**config.mk**
```make
export PLATFORM = asap7
export DESIGN_NAME = lfsr_source
export DESIGN_NICKNAME = d
export VERILOG_FILES = /design/src/rtl/lfsr_source.sv
export SDC_FILE = /design/constraint.sdc
export NUM_CORES = 1
export LEC_CHECK = 0
export BUFFER_PORTS_ARGS = -buffer_cell BUFx2_ASAP7_75t_R
export CORE_UTILIZATION = 25
export CORNER = WC
export CTS_CLUSTER_DIAMETER = 10
export DETAILED_ROUTE_END_ITERATION = 10
export SLEW_MARGIN = 25
export SYNTH_ARGS = -nofsm -noshare
export SYNTH_HDL_FRONTEND = slang
export SYNTH_SLANG_ARGS = --single-unit
```
**constraint.sdc**
```tcl
# times in ps, capacitances in fF
create_clock -name clk -period 380 [get_ports clk]
set_clock_uncertainty 20 [all_clocks]
set_input_delay 19 -clock clk [delete_from_list [all_inputs] [get_ports clk]]
set_output_delay 19 -clock clk [all_outputs]
set_load 2 [all_outputs]
```
**src/rtl/lfsr_source.sv**
```systemverilog
// Handshaked 8-bit Fibonacci LFSR sample source with a signed threshold compare.
// Optional LFSR_LT_COUNT_EN adds a counter of accepted samples below threshold.
module lfsr_source #(
  parameter logic [7:0] TAPS = 8'h09,
  parameter logic [7:0] SEED = 8'h01
) (
  input  logic        clk,
  input  logic        reset,
  input  logic        en,
  input  logic        load,
  input  logic [7:0]  seed_in,
  input  logic [7:0]  threshold,
  input  logic        out_ready,
  output logic        out_valid,
  output logic [7:0]  out_data,
  output logic        lt,
  output logic [15:0] count,
  output logic [15:0] lt_count
);

  localparam int unsigned DW = 8;
  localparam int unsigned CW = 16;

  typedef enum logic {
    IDLE = 1'b0,
    RUN  = 1'b1
  } state_e;

  state_e        state_q, state_d;
  logic [DW-1:0] lfsr_q, lfsr_d;
  logic [CW-1:0] count_q, count_d;
  logic          valid_q;
  logic          hs;
  logic [DW-1:0] lfsr_shift;
  logic [DW-1:0] lfsr_adv;
  logic [DW-1:0] seed_safe;

  assign hs         = valid_q & out_ready;
  assign lfsr_shift = {lfsr_q[DW-2:0], ^(lfsr_q & TAPS)};
  // An all-zero state would lock the LFSR forever, so it is replaced by SEED.
  assign lfsr_adv   = (lfsr_shift == '0) ? SEED : lfsr_shift;
  assign seed_safe  = (seed_in == '0) ? SEED : seed_in;

  // State register
  always_ff @(posedge clk or posedge reset) begin
    if (reset) state_q <= IDLE;
    else       state_q <= state_d;
  end

  // Next-state logic; load blocks the IDLE->RUN transition
  always_comb begin
    state_d = state_q;
    case (state_q)
      IDLE: if (en && !load) state_d = RUN;
      RUN:  if (hs && !en)   state_d = IDLE;
      default: state_d = IDLE;
    endcase
  end

  // Datapath next values
  always_comb begin
    lfsr_d  = lfsr_q;
    count_d = count_q;
    case (state_q)
      IDLE: if (load) lfsr_d = seed_safe;
      RUN: begin
        if (hs) begin
          lfsr_d  = lfsr_adv;
          count_d = count_q + CW'(1);
        end
      end
      default: lfsr_d = lfsr_q;
    endcase
  end

  // Datapath and valid registers; valid is a registered decode of the next state
  always_ff @(posedge clk or posedge reset) begin
    if (reset) begin
      lfsr_q  <= SEED;
      count_q <= '0;
      valid_q <= 1'b0;
    end else begin
      lfsr_q  <= lfsr_d;
      count_q <= count_d;
      valid_q <= (state_d == RUN);
    end
  end

  assign out_valid = valid_q;
  assign out_data  = lfsr_q;
  assign count     = count_q;
  assign lt        = $signed(lfsr_q) < $signed(threshold);

`ifdef LFSR_LT_COUNT_EN
  logic [CW-1:0] lt_count_q;

  always_ff @(posedge clk or posedge reset) begin
    if (reset)          lt_count_q <= '0;
    else if (hs && lt)  lt_count_q <= lt_count_q + CW'(1);
  end

  assign lt_count = lt_count_q;
`else
  assign lt_count = '0;
`endif

endmodule
```
== Yosys cells after proc, flatten, opt, wreduce, memory -nomap -nowiden ==
Cells that the tools add are included.

* Flip-flop bits (word level): 25
* Input port bits: 21

* Add/subtract/negate cells: 1
* Order comparisons: 1
* Equal/unequal tests: 2
* Muxes and demuxes: 8
* Bitwise gates (word level): 2
* Reductions and logical operators: 9

{| class="wikitable"
|+ Operators by type and width
! operator !! count
|-
| 8-bit 2-to-1 mux || 4
|-
| 16-bit by 1-bit adder with 16-bit output, second input constant || 1
|-
| 8-bit logical NOT || 2
|-
| 8-bit case mux with 2 select lines || 1
|-
| 8-bit < comparator || 1
|-
| 8-bit parity || 1
|-
| 2-bit AND reduction || 2
|-
| 1-bit logical AND || 2
|-
| 1-bit logical NOT || 2
|-
| 1-bit 2-to-1 mux || 2
|-
| 2-bit by 1-bit != test with 1-bit output, second input constant || 1
|-
| 2-bit != test, second input constant || 1
|-
| 1-bit case mux with 2 select lines || 1
|-
| 1-bit bitwise AND || 1
|-
| 1-bit NOT || 1
|}

== Depth between registers and ports, before layout ==
Gate-level depths: netlist of run 1.

* Depth after elaboration: 5
* Depth in mapped cells: 6

== Least setup slack after synthesis of run 1 ==
OpenSTA, ideal clock, no wires.

* Path kind: register to register
* From: reg valid_q, in the netlist out_valid
* To: reg count_q[15], in the netlist count[15]
* Library setup time: 38.0 ps
* Arrival time: 373.0 ps
* Setup slack: -51.0 ps
* Stages on the path, launching flop included: 7
* Buffers on the path: 2
* Period minus slack after synthesis: 431.0 ps
* Cells stage by stage: DFFASRHQNx1 > BUFx6f > OR2x6 > OR5x1 > BUFx6f > OR5x1 > XNOR2x1

* Word-level cells in the longest chain between the ends: 2

{| class="wikitable"
|+ Ends and longest elaborated chain
! item !! line !! RTL
|-
| start: declaration || 32 || <nowiki>logic valid_q;</nowiki>
|-
| start signal: assignment || 85 || <nowiki>valid_q <= (state_d == RUN);</nowiki>
|-
| 1-bit bitwise AND || 38 || <nowiki>assign hs = valid_q & out_ready;</nowiki>
|-
| 2-bit AND reduction (no source line) * || n/a ||
|-
| end signal: assignment || 84 || <nowiki>count_q <= count_d;</nowiki>
|-
| end: declaration || 31 || <nowiki>logic [CW-1:0] count_q, count_d;</nowiki>
|}

Every way passes the cells marked *; elsewhere a longest branch is shown, timed or not.
A chain may end at the register's enable or synchronous reset.

== Final worst setup path of run 1 ==
* From: reg count_q[3], in the netlist count[3]
* To: reg count_q[15], in the netlist count[15]

* Word-level cells in the longest chain between the ends: 1

{| class="wikitable"
|+ Ends and longest elaborated chain
! item !! line !! RTL
|-
| 16-bit by 1-bit adder with 16-bit output || 69 || <nowiki>count_d = count_q + CW'(1);</nowiki>
|}

No other way between the ends.

==> metrics.cfg, run 1 <==
[final_layout]
diodes=0
nets=316
utilization_pct=38.9
area_growth_syn_to_layout_pct=49.7
fill_cells=482
final_layout_size_suffix_gt1_share_pct=51.4
finalInstanceArea_um2=33.5

[min_path]
hp-class=in -> async

[clocking]
htree_levels=1
clk_latency_ps=73
cts_buffer_depth=2
cts_buffers=3
cts_tree=built
clk_pin_slew_ps=66
clock_sinks=25
cts-root-buf=BUFx2

[worst_setup_path]
cp_max_fo=8
worst-path-stages=5
crit_buf_inv=1
r2r_slack_ps=-40
timing.rr.start=count[3]$_DFFE_PP0P_
path_common_cell=OR5x1
critPathLaunchType=flop
crit_end=count[15]$_DFFE_PP0P_
crit_path_end_kind=flop
r2r_cells=5
worstReg2RegEnd=count[15]$_DFFE_PP0P_
path_cells=OR4x1, OR5x1, BUFx6f, OR5x1, XNOR2x1
path_delay_family=simple AND/OR/NAND/NOR gates
arrival_ps=455
slowest_stage=DFFASRHQNx1
worstSetupStartpoint=count[3]$_DFFE_PP0P_
crit_type=reg -> reg
required_ps=415
max_stage_delay_ps=105

[grt]
grt-ovfl-total=0
grt_max_degree=16
grt_pass1_wl_um=798
grt_usage_pct=4.51
grt_pass1_vias=1908

[timing]
tightest_slew_ps=151
fin_crit_sh_pct=111
max_slew_margin_pct=52.7
slew_violations=0
setup-tns-final_ps=-256
fin_ws_ps=-40.5
finalSetupViolations=11
rsz0062_at_grt=true
fmax_mhz=2380
fin_crit_ps=420
final-hold-violation-count=0

[outcome]
violations=setup timing
outcome=finished with violations

[run]
cap_violations=0

[detailed_routing]
via_count=1828
drt-wirelength-per-cell_um=1.33
drc=0
firstDrtPassIters=4
drt_iter0_drc=31
viasPerCell=5.05
drtAntennaViolNets=0
wl_um=481

[floorplanning]
start_util_pct=26.0
core_region_area_um2=86.3
num_rows=34
num_io_pins=63
die_h_um=11.5
die_w_um=11.5
die_area_um2=131

[logic_synthesis]
synthTopCellsByArea=DFFASRHQNx1 (42%), XNOR2x2 (7.2%), BUFx2 (5.9%)
synth_area_per_cell_um2=0.138
synthCells=162
syn_area_um2=22.4
synth_top_area_share_pct=42.3
ys_warn_count=1
synth-seq-area-share_pct=42.3
ys.flop_type=DFFASRHQNx1
synth_top_cell_by_area=DFFASRHQNx1
ys_seq_elements=25
synthArstFlopShare_pct=100
synth_cell_type_count=28

[place]
gp_congestion=0.530
dp_hpwl_um=373
post_dp_cell_area_um2=29.7
post-place-ws_ps=-37.6
port_buffers=46

[pwr]
vdd_drop_max_v=0.00229
power_density_nw_per_um2=8620
finalPower_w=0.000289
p_leak_nw=307

==> timing repair <==
item / 4_1_cts / 5_1_grt
hold buffers: 26 / 0
pin swaps: 2 / 9
setup buffers: 6 / 9
gates resized for setup: 11 / 16
setup endpoints to repair: 17 / 18
endpoints found under the hold margin: 20 / 0
==> cell families (layout without fill, tap and decap cells) <==
family	Yosys count	after routing	share of synthesized area, %
AOI/OAI and AO/OA	35	35	18.4
buffers and inverters	50	143	13.0
xor gates and xnor gates	15	15	10.9
DFF	25	25	42.3
and+or+nand+nor	35	35	15.0
other	2	41	0.391
==> worst min-delay path, cell delays in order <==
cell and delay, ps:
BUFx2 23, BUFx2 26, BUFx2 26, INVx1 60
==> cell type report <==
| type | count | area [µm²] | area share [%] |
|---|---|---|---|
| well taps | 68 | 1.98 | 5.91 |
| multi-input cells | 85 | 10.1 | 30.0 |
| clock buffers | 4 | 0.423 | 1.26 |
| repair buffers | 109 | 8.46 | 25.2 |
| flip-flops and latches | 25 | 9.48 | 28.3 |
| inverters | 30 | 1.34 | 4.00 |
| tie cells | 41 | 1.79 | 5.35 |
==> worst min path at each step <==
stage | end | slack [ps] | cells after the start
after CTS | out_data[0]$_DFFE_PP1P_ | 0.2 | 5
after global placement | out_valid$_DFF_PP0_ | 36 | 2
after floorplan | out_valid$_DFF_PP0_ | 9 | 1
final | count[0]$_DFFE_PP0P_ | 0.07 | 4
after detailed placement | out_valid$_DFF_PP0_ | 36 | 2
after global routing | out_valid$_DFF_PP0_ | 3 | 4
==> where the power goes <==
group	switching (W)	total [W]	leakage (nW)	internal (W)
Combinational	0.0000724	0.000158	236	0.0000851
Clock	0.0000181	0.0000332	7.07	0.0000151
Sequential	0.0000139	0.0000981	63.8	0.0000841
Total	0.000104	0.000289	307	0.000184
==> through the flow <==
stage          hold WS [ps]  std cells
5_1_grt                2.65        362
2_1_floorplan          8.87        201
6_report             0.0704        362
4_1_cts               0.182        355
3_3_place_gp           35.6        319
3_5_place_dp           36.0        319
==> registers in the layout, indices dropped and copies added (netlist names) <==
register,flops
count,16
out_data,8
out_valid,1
==> cell usage in the layout, fill, tap and decap left out, drive strengths merged, types with 2 or more instances in the layout <==
cell type,n
AND2,4
AO21,3
AO22,2
AOI21,9
BUF,113
DFFASRHQN,25
INV,30
NAND2,8
NOR2,4
OA21,2
OA211,10
OA22,2
OAI21,4
OR2,3
OR3,5
OR4,8
OR5,2
TIEHI,25
TIELO,16
XNOR2,13
XOR2,2
==> Yosys cell counts, types with 2 or more instances <==
master        n
OAI21x1       4
DFFASRHQNx1  25
NAND2x1       8
XOR2x2        2
XNOR2x2      10
OA211x2      10
INVx1        30
XNOR2x1       3
OR5x1         2
OR4x1         8
AND2x2        4
AO22x1        2
AO21x1        3
OR2x2         2
BUFx2        18
OA22x2        2
BUFx6f        2
NOR2x1        4
AOI21x1       9
OR3x1         5
OA21x2        2
==> layer usage <==
layer	vias to the layer above	global-route usage [%]	routed length [µm]
M7	-	0	0
M3	94	9.06	235
M1	737	-	-
M6	0	0	0
M5	0	1.80	26
M2	958	9.46	182
M4	39	1.71	36
No activity file was read; power rests on OpenSTA's default activity.
==> run 2: changes to the inputs <==
--- a/config.mk
+++ b/config.mk
@@ -5,11 +5,11 @@
 export SDC_FILE = /design/constraint.sdc
 export NUM_CORES = 1
 export LEC_CHECK = 0
-export BUFFER_PORTS_ARGS = -buffer_cell BUFx2_ASAP7_75t_R
 export CORE_UTILIZATION = 25
 export CORNER = WC
 export CTS_CLUSTER_DIAMETER = 10
 export DETAILED_ROUTE_END_ITERATION = 10
+export DONT_BUFFER_PORTS = 1
 export SLEW_MARGIN = 25
 export SYNTH_ARGS = -nofsm -noshare
 export SYNTH_HDL_FRONTEND = slang
==> metrics.cfg, run 2 (synthesis gave the netlist of run 1 again) <==
[place]
dp_hpwl_um=358  ; -4.2%
gp_congestion=0.518  ; -2.3%
post_dp_cell_area_um2=25.9  ; -13%
port_buffers=0  ; -100%
place_inst=267  ; -16%

[final_layout]
layout_commonest_cell=BUFx2
diodes=0  ; unchanged
final_layout_size_suffix_gt1_share_pct=42.5  ; -8.8 points
fill_cells=417  ; -13%
utilization_pct=35.0  ; -3.8 points
mostFrequentLayoutCells=BUFx2 (66), INVx1 (30), DFFASRHQNx1 (25), TIEHIx1 (25), TIELOx1 (16)
finalInstanceArea_um2=30.2  ; -9.9%
layoutNonFillerInstCount=322  ; -11%
largest_reg_flops=16  ; unchanged
nets=276  ; -13%
area_growth_syn_to_layout_pct=35.0

[worst_setup_path]
crit_path_end_kind=flop
cp_max_fo=7  ; -1
path_common_cell=OR5x1
required_ps=404  ; -10 ps
crit_type=reg -> reg
critPathLaunchType=flop
max_stage_delay_ps=110  ; +5 ps
path_cells=OR2x6, OR5x1, OR5x1, XNOR2x1
slowest_stage=DFFASRHQNx1
worstSetupStartpoint=out_valid$_DFF_PP0_
arrival_ps=440  ; -15 ps
path_delay_family=simple AND/OR/NAND/NOR gates
crit_buf_inv=0  ; -1
timing.rr.start=out_valid$_DFF_PP0_

[grt]
grt_usage_pct=4.48  ; -0.031 points
grt_max_degree=16  ; unchanged
grt_pass1_wl_um=770  ; -3.5%
grt-ovfl-total=0  ; unchanged
grt_pass1_vias=1681  ; -12%

[clocking]
cts_tree=built
cts_buffers=3  ; unchanged
clk_latency_ps=73  ; about the same
cts_buffer_depth=2  ; unchanged
clk_pin_slew_ps=65  ; about the same
htree_levels=1  ; unchanged
clock_sinks=25  ; unchanged
cts-root-buf=BUFx2

[floorplanning]
die_h_um=11.5  ; unchanged
num_rows=34  ; unchanged
die_area_um2=131  ; unchanged
core_region_area_um2=86.3  ; unchanged
die_w_um=11.5  ; unchanged
num_io_pins=63  ; unchanged
start_util_pct=26.0  ; unchanged

[timing]
fin_crit_ps=415  ; -5.36 ps
fmax_mhz=2410  ; +1.3%
max_slew_margin_pct=69.0  ; +16 points
fin_ws_ps=-35.1  ; +5.36 ps
tightest_slew_ps=99.2  ; -52.0 ps
fin_crit_sh_pct=109  ; -1.4 points
final-hold-violation-count=0  ; unchanged
timing.hold.ws_ps=4.14  ; +4.07 ps
slew_violations=0  ; unchanged
setup-tns-final_ps=-440  ; -184 ps
rsz0062_at_grt=true
finalSetupViolations=19  ; +8

[detailed_routing]
wl_um=484  ; +0.62%
m2Wirelength_um=179  ; -1.6%
drt_iter0_drc=24  ; -23%
drt-wirelength-per-cell_um=1.50  ; +13%
drc=0  ; unchanged
via_count=1695  ; -7.3%
m4_length_um=47  ; +31%
firstDrtPassIters=2  ; -2
viasPerCell=5.26  ; +4.2%
route.m3.wl_um=228  ; -3.0%
drtAntennaViolNets=0  ; unchanged

[min_path]
min_from=load
hp-class=in -> reg

[outcome]
outcome=finished with violations
violations=setup timing

[pwr]
power_frac_seq_pct=39.0  ; +5.1 points
power_frac_clock_pct=10.1  ; -1.4 points
vdd_drop_max_v=0.00195  ; -15%
p_sw_share_pct=38.4  ; +2.3 points
p_int_w=0.000157  ; -15%
power_frac_comb_pct=50.9  ; -3.7 points
p_leak_nw=254  ; -17%
power_density_nw_per_um2=8440  ; -2.1%
power_switching_w=0.0000979  ; -6.2%

[run]
cap_violations=0  ; unchanged

run 2: timing repair:
| action | in CTS | in global routing |
|---|---|---|
| setup buffers | 9 | 3 |
| gates resized for setup | 7 | 2 |
| setup endpoints to repair | 17 | 18 |
| hold endpoints to repair | 22 | 0 |
| pin swaps | 1 | 4 |
| hold buffers | 39 | 0 |
run 2: final timing paths:
kind | slack [ps] | depth (start not counted) | end
worst min register to register | 79 | 1 | out_data[7]$_DFFE_PP0P_
worst max-delay path | -35 | 4 | count[15]$_DFFE_PP0P_
max in group asynchronous | 269 | 5 | out_data[0]$_DFFE_PP1P_
worst min-delay path | 4 | 5 | out_valid$_DFF_PP0_
min in group asynchronous | 13 | 5 | count[2]$_DFFE_PP0P_
worst max register to register | -35 | 4 | count[15]$_DFFE_PP0P_
run 2: layer usage:
layer / vias up / track usage, % / part of all wire [%]
M1: 655 / - / -
M2: 902 / 9.36 / 37
M3: 101 / 8.95 / 47
M4: 37 / 1.89 / 9.7
M5: 0 / 1.71 / 5.8
M6: 0 / 0 / 0
M7: - / 0 / 0
run 2: power groups by stage:
stage / registers (W) / logic [W] / clock network [W]
floorplan: 0.000106 / 0.0000852 / 0
global placement: 0.000104 / 0.000109 / 0
detailed placement: 0.000105 / 0.000109 / 0
CTS: 0.0000999 / 0.000127 / 0.0000264
global route: 0.000101 / 0.000137 / 0.0000281
finish: 0.0000994 / 0.000130 / 0.0000258
run 2: tightest hold or removal path: cells and delay by family:
kind	cells	cell delay, ps
AO/OA/AOI/OAI	1	29
buffers and inverters	4	85
run 2: metrics by stage:
step	power, W	worst slack, ps
final	0.000255	-35.1
after global routing	0.000266	-45.0
after CTS	0.000254	-36.1
after detailed placement	0.000214	-33.5
after global placement	0.000213	-30.5
after floorplan	0.000191	-50.9
run 2: area by class of cell:
type                    count  area [µm²]  area share [%]
multi-input cells          85        10.0            33.1
flip-flops and latches     25        9.48            31.4
inverters                  30        1.31            4.34
well taps                  68        1.98            6.56
tie cells                  41        1.79            5.93
repair buffers             69        5.37            17.8
clock buffers               4       0.292           0.965
==> run 3: changes to the inputs <==
--- a/config.mk
+++ b/config.mk
@@ -10,6 +10,7 @@
 export CTS_CLUSTER_DIAMETER = 10
 export DETAILED_ROUTE_END_ITERATION = 10
 export DONT_BUFFER_PORTS = 1
+export SKIP_CTS_REPAIR_TIMING = 1
 export SLEW_MARGIN = 25
 export SYNTH_ARGS = -nofsm -noshare
 export SYNTH_HDL_FRONTEND = slang
==> metrics.cfg, run 3 (synthesis gave the netlist of run 1 again) <==
[final_layout]
diodes=0  ; unchanged
nets=272  ; -1.4%
layout_commonest_cell=BUFx2
final_layout_size_suffix_gt1_share_pct=40.8  ; -1.7 points
fill_cells=429  ; +2.9%
mostFrequentLayoutCells=BUFx2 (64), INVx1 (30), DFFASRHQNx1 (25), TIEHIx1 (25), TIELOx1 (16)
utilization_pct=34.3  ; -0.71 points
area_growth_syn_to_layout_pct=32.2
largest_reg_flops=16  ; unchanged

[detailed_routing]
drc=0  ; unchanged
firstDrtPassIters=3  ; +1
drtAntennaViolNets=0  ; unchanged
drt_iter0_drc=60  ; +150%
drt-wirelength-per-cell_um=1.47  ; -2.1%
wl_um=468  ; -3.3%
via_count=1660  ; -2.1%
viasPerCell=5.22  ; -0.83%

[floorplanning]
die_area_um2=131  ; unchanged
num_rows=34  ; unchanged
die_h_um=11.5  ; unchanged
die_w_um=11.5  ; unchanged
start_util_pct=26.0  ; unchanged
num_io_pins=63  ; unchanged
core_region_area_um2=86.3  ; unchanged

[grt]
grt_max_degree=17  ; +1
grt_usage_pct=3.99  ; -0.49 points
grt_pass1_vias=1432  ; -15%
grt-ovfl-total=0  ; unchanged
grt_pass1_wl_um=678  ; -12%

[pwr]
vdd_drop_max_v=0.00194  ; -0.56%
p_leak_nw=242  ; -4.5%
power_density_nw_per_um2=8450  ; +0.16%

[worst_setup_path]
crit_path_end_kind=flop
required_ps=410  ; +6 ps
cp_max_fo=7  ; unchanged
crit_type=reg -> reg
r2r_slack_ps=-34  ; about the same
timing.rr.start=count[6]$_DFFE_PP0P_
r2r_cells=4  ; unchanged
critPathLaunchType=flop
arrival_ps=445  ; +5 ps
worstReg2RegEnd=count[15]$_DFFE_PP0P_

[place]
gp_congestion=0.518  ; unchanged
port_buffers=0  ; unchanged
post-place-ws_ps=-33.5  ; unchanged
dp_hpwl_um=358  ; unchanged

[timing]
fin_ws_ps=-34.4  ; +0.701 ps
fin_crit_sh_pct=109  ; -0.18 points
max_slew_margin_pct=69.1  ; +0.12 points
tightest_slew_ps=98.9  ; -0.391 ps
fin_crit_ps=414  ; -0.701 ps
fmax_mhz=2410  ; +0.17%
finalSetupViolations=17  ; -2
slew_violations=0  ; unchanged
final-hold-violation-count=0  ; unchanged
rsz0062_at_grt=true

[outcome]
outcome=finished with violations
violations=setup timing

[min_path]
hp-class=in -> reg
holdPathStages=5  ; unchanged
hold_path_end=out_valid$_DFF_PP0_
min_from=load

[clocking]
cts-root-buf=BUFx2
clk_pin_slew_ps=63  ; -2 ps
htree_levels=1  ; unchanged
cts_buffer_depth=2  ; unchanged
clk_latency_ps=72  ; about the same
cts_tree=built
clock_sinks=25  ; unchanged
cts_buffers=3  ; unchanged

[run]
cap_violations=0  ; unchanged

## run 3: cell types whose count changed in the layout (fill, tap and decap cells not counted), sizes merged
cell and delta:
BUF -4
## run 3: per-layer routing
layer / track usage (%) / part of all wire [%] / up-vias / wire, µm
M1: - / - / 647 / -
M2: 8.70 / 36 / 862 / 167
M3: 7.29 / 46 / 114 / 216
M4: 1.95 / 12 / 37 / 54
M5: 1.74 / 6.2 / 0 / 29
M6: 0 / 0 / 0 / 0
M7: 0 / 0 / - / 0
## run 3: final cells by class
class / count / area, µm² / share of cell area (%)
tap: 68 / 1.98 / 6.70
timing repair buffer: 65 / 4.84 / 16.3
clock buffer: 4 / 0.292 / 0.985
tie: 41 / 1.79 / 6.06
inverter: 30 / 1.31 / 4.43
sequential: 25 / 9.48 / 32.0
multi-input combinational: 85 / 9.91 / 33.5
## run 3: power by group
part | switching [W] | internal (W)
Sequential | 0.0000162 | 0.0000841
Clock | 0.0000170 | 0.00000838
Combinational | 0.0000628 | 0.0000614
## run 3: stage by stage
step           total power (W)  std cells  cell area (µm²)  TNS (ps)  hold WS, ps
2_1_floorplan         0.000191        201             24.1      -263         8.87
3_3_place_gp          0.000213        267             25.9      -277         9.59
3_5_place_dp          0.000214        267             25.9      -311         9.75
4_1_cts               0.000238        271             26.1      -414        -84.3
5_1_grt               0.000262        318             29.6      -546         2.31
6_report              0.000250        318             29.6      -333         5.46
## run 3: how the worst max path moves through the flow
stage	slack, ps	endpoint	start
after detailed placement	-33	count[15]$_DFFE_PP0P_	count[6]$_DFFE_PP0P_
final	-34	count[15]$_DFFE_PP0P_	count[6]$_DFFE_PP0P_
after global placement	-31	count[15]$_DFFE_PP0P_	count[6]$_DFFE_PP0P_
after floorplan	-51	count[15]$_DFFE_PP0P_	out_valid$_DFF_PP0_
after global routing	-45	count[15]$_DFFE_PP0P_	out_valid$_DFF_PP0_
after CTS	-51	lt	out_data[6]$_DFFE_PP0P_
## run 3: critical path, stage by stage (launching register included)
cell,delay [ps]
DFFASRHQNx1,103
OR4x1,61
OR5x1,101
OR5x1,86
XNOR2x1,21
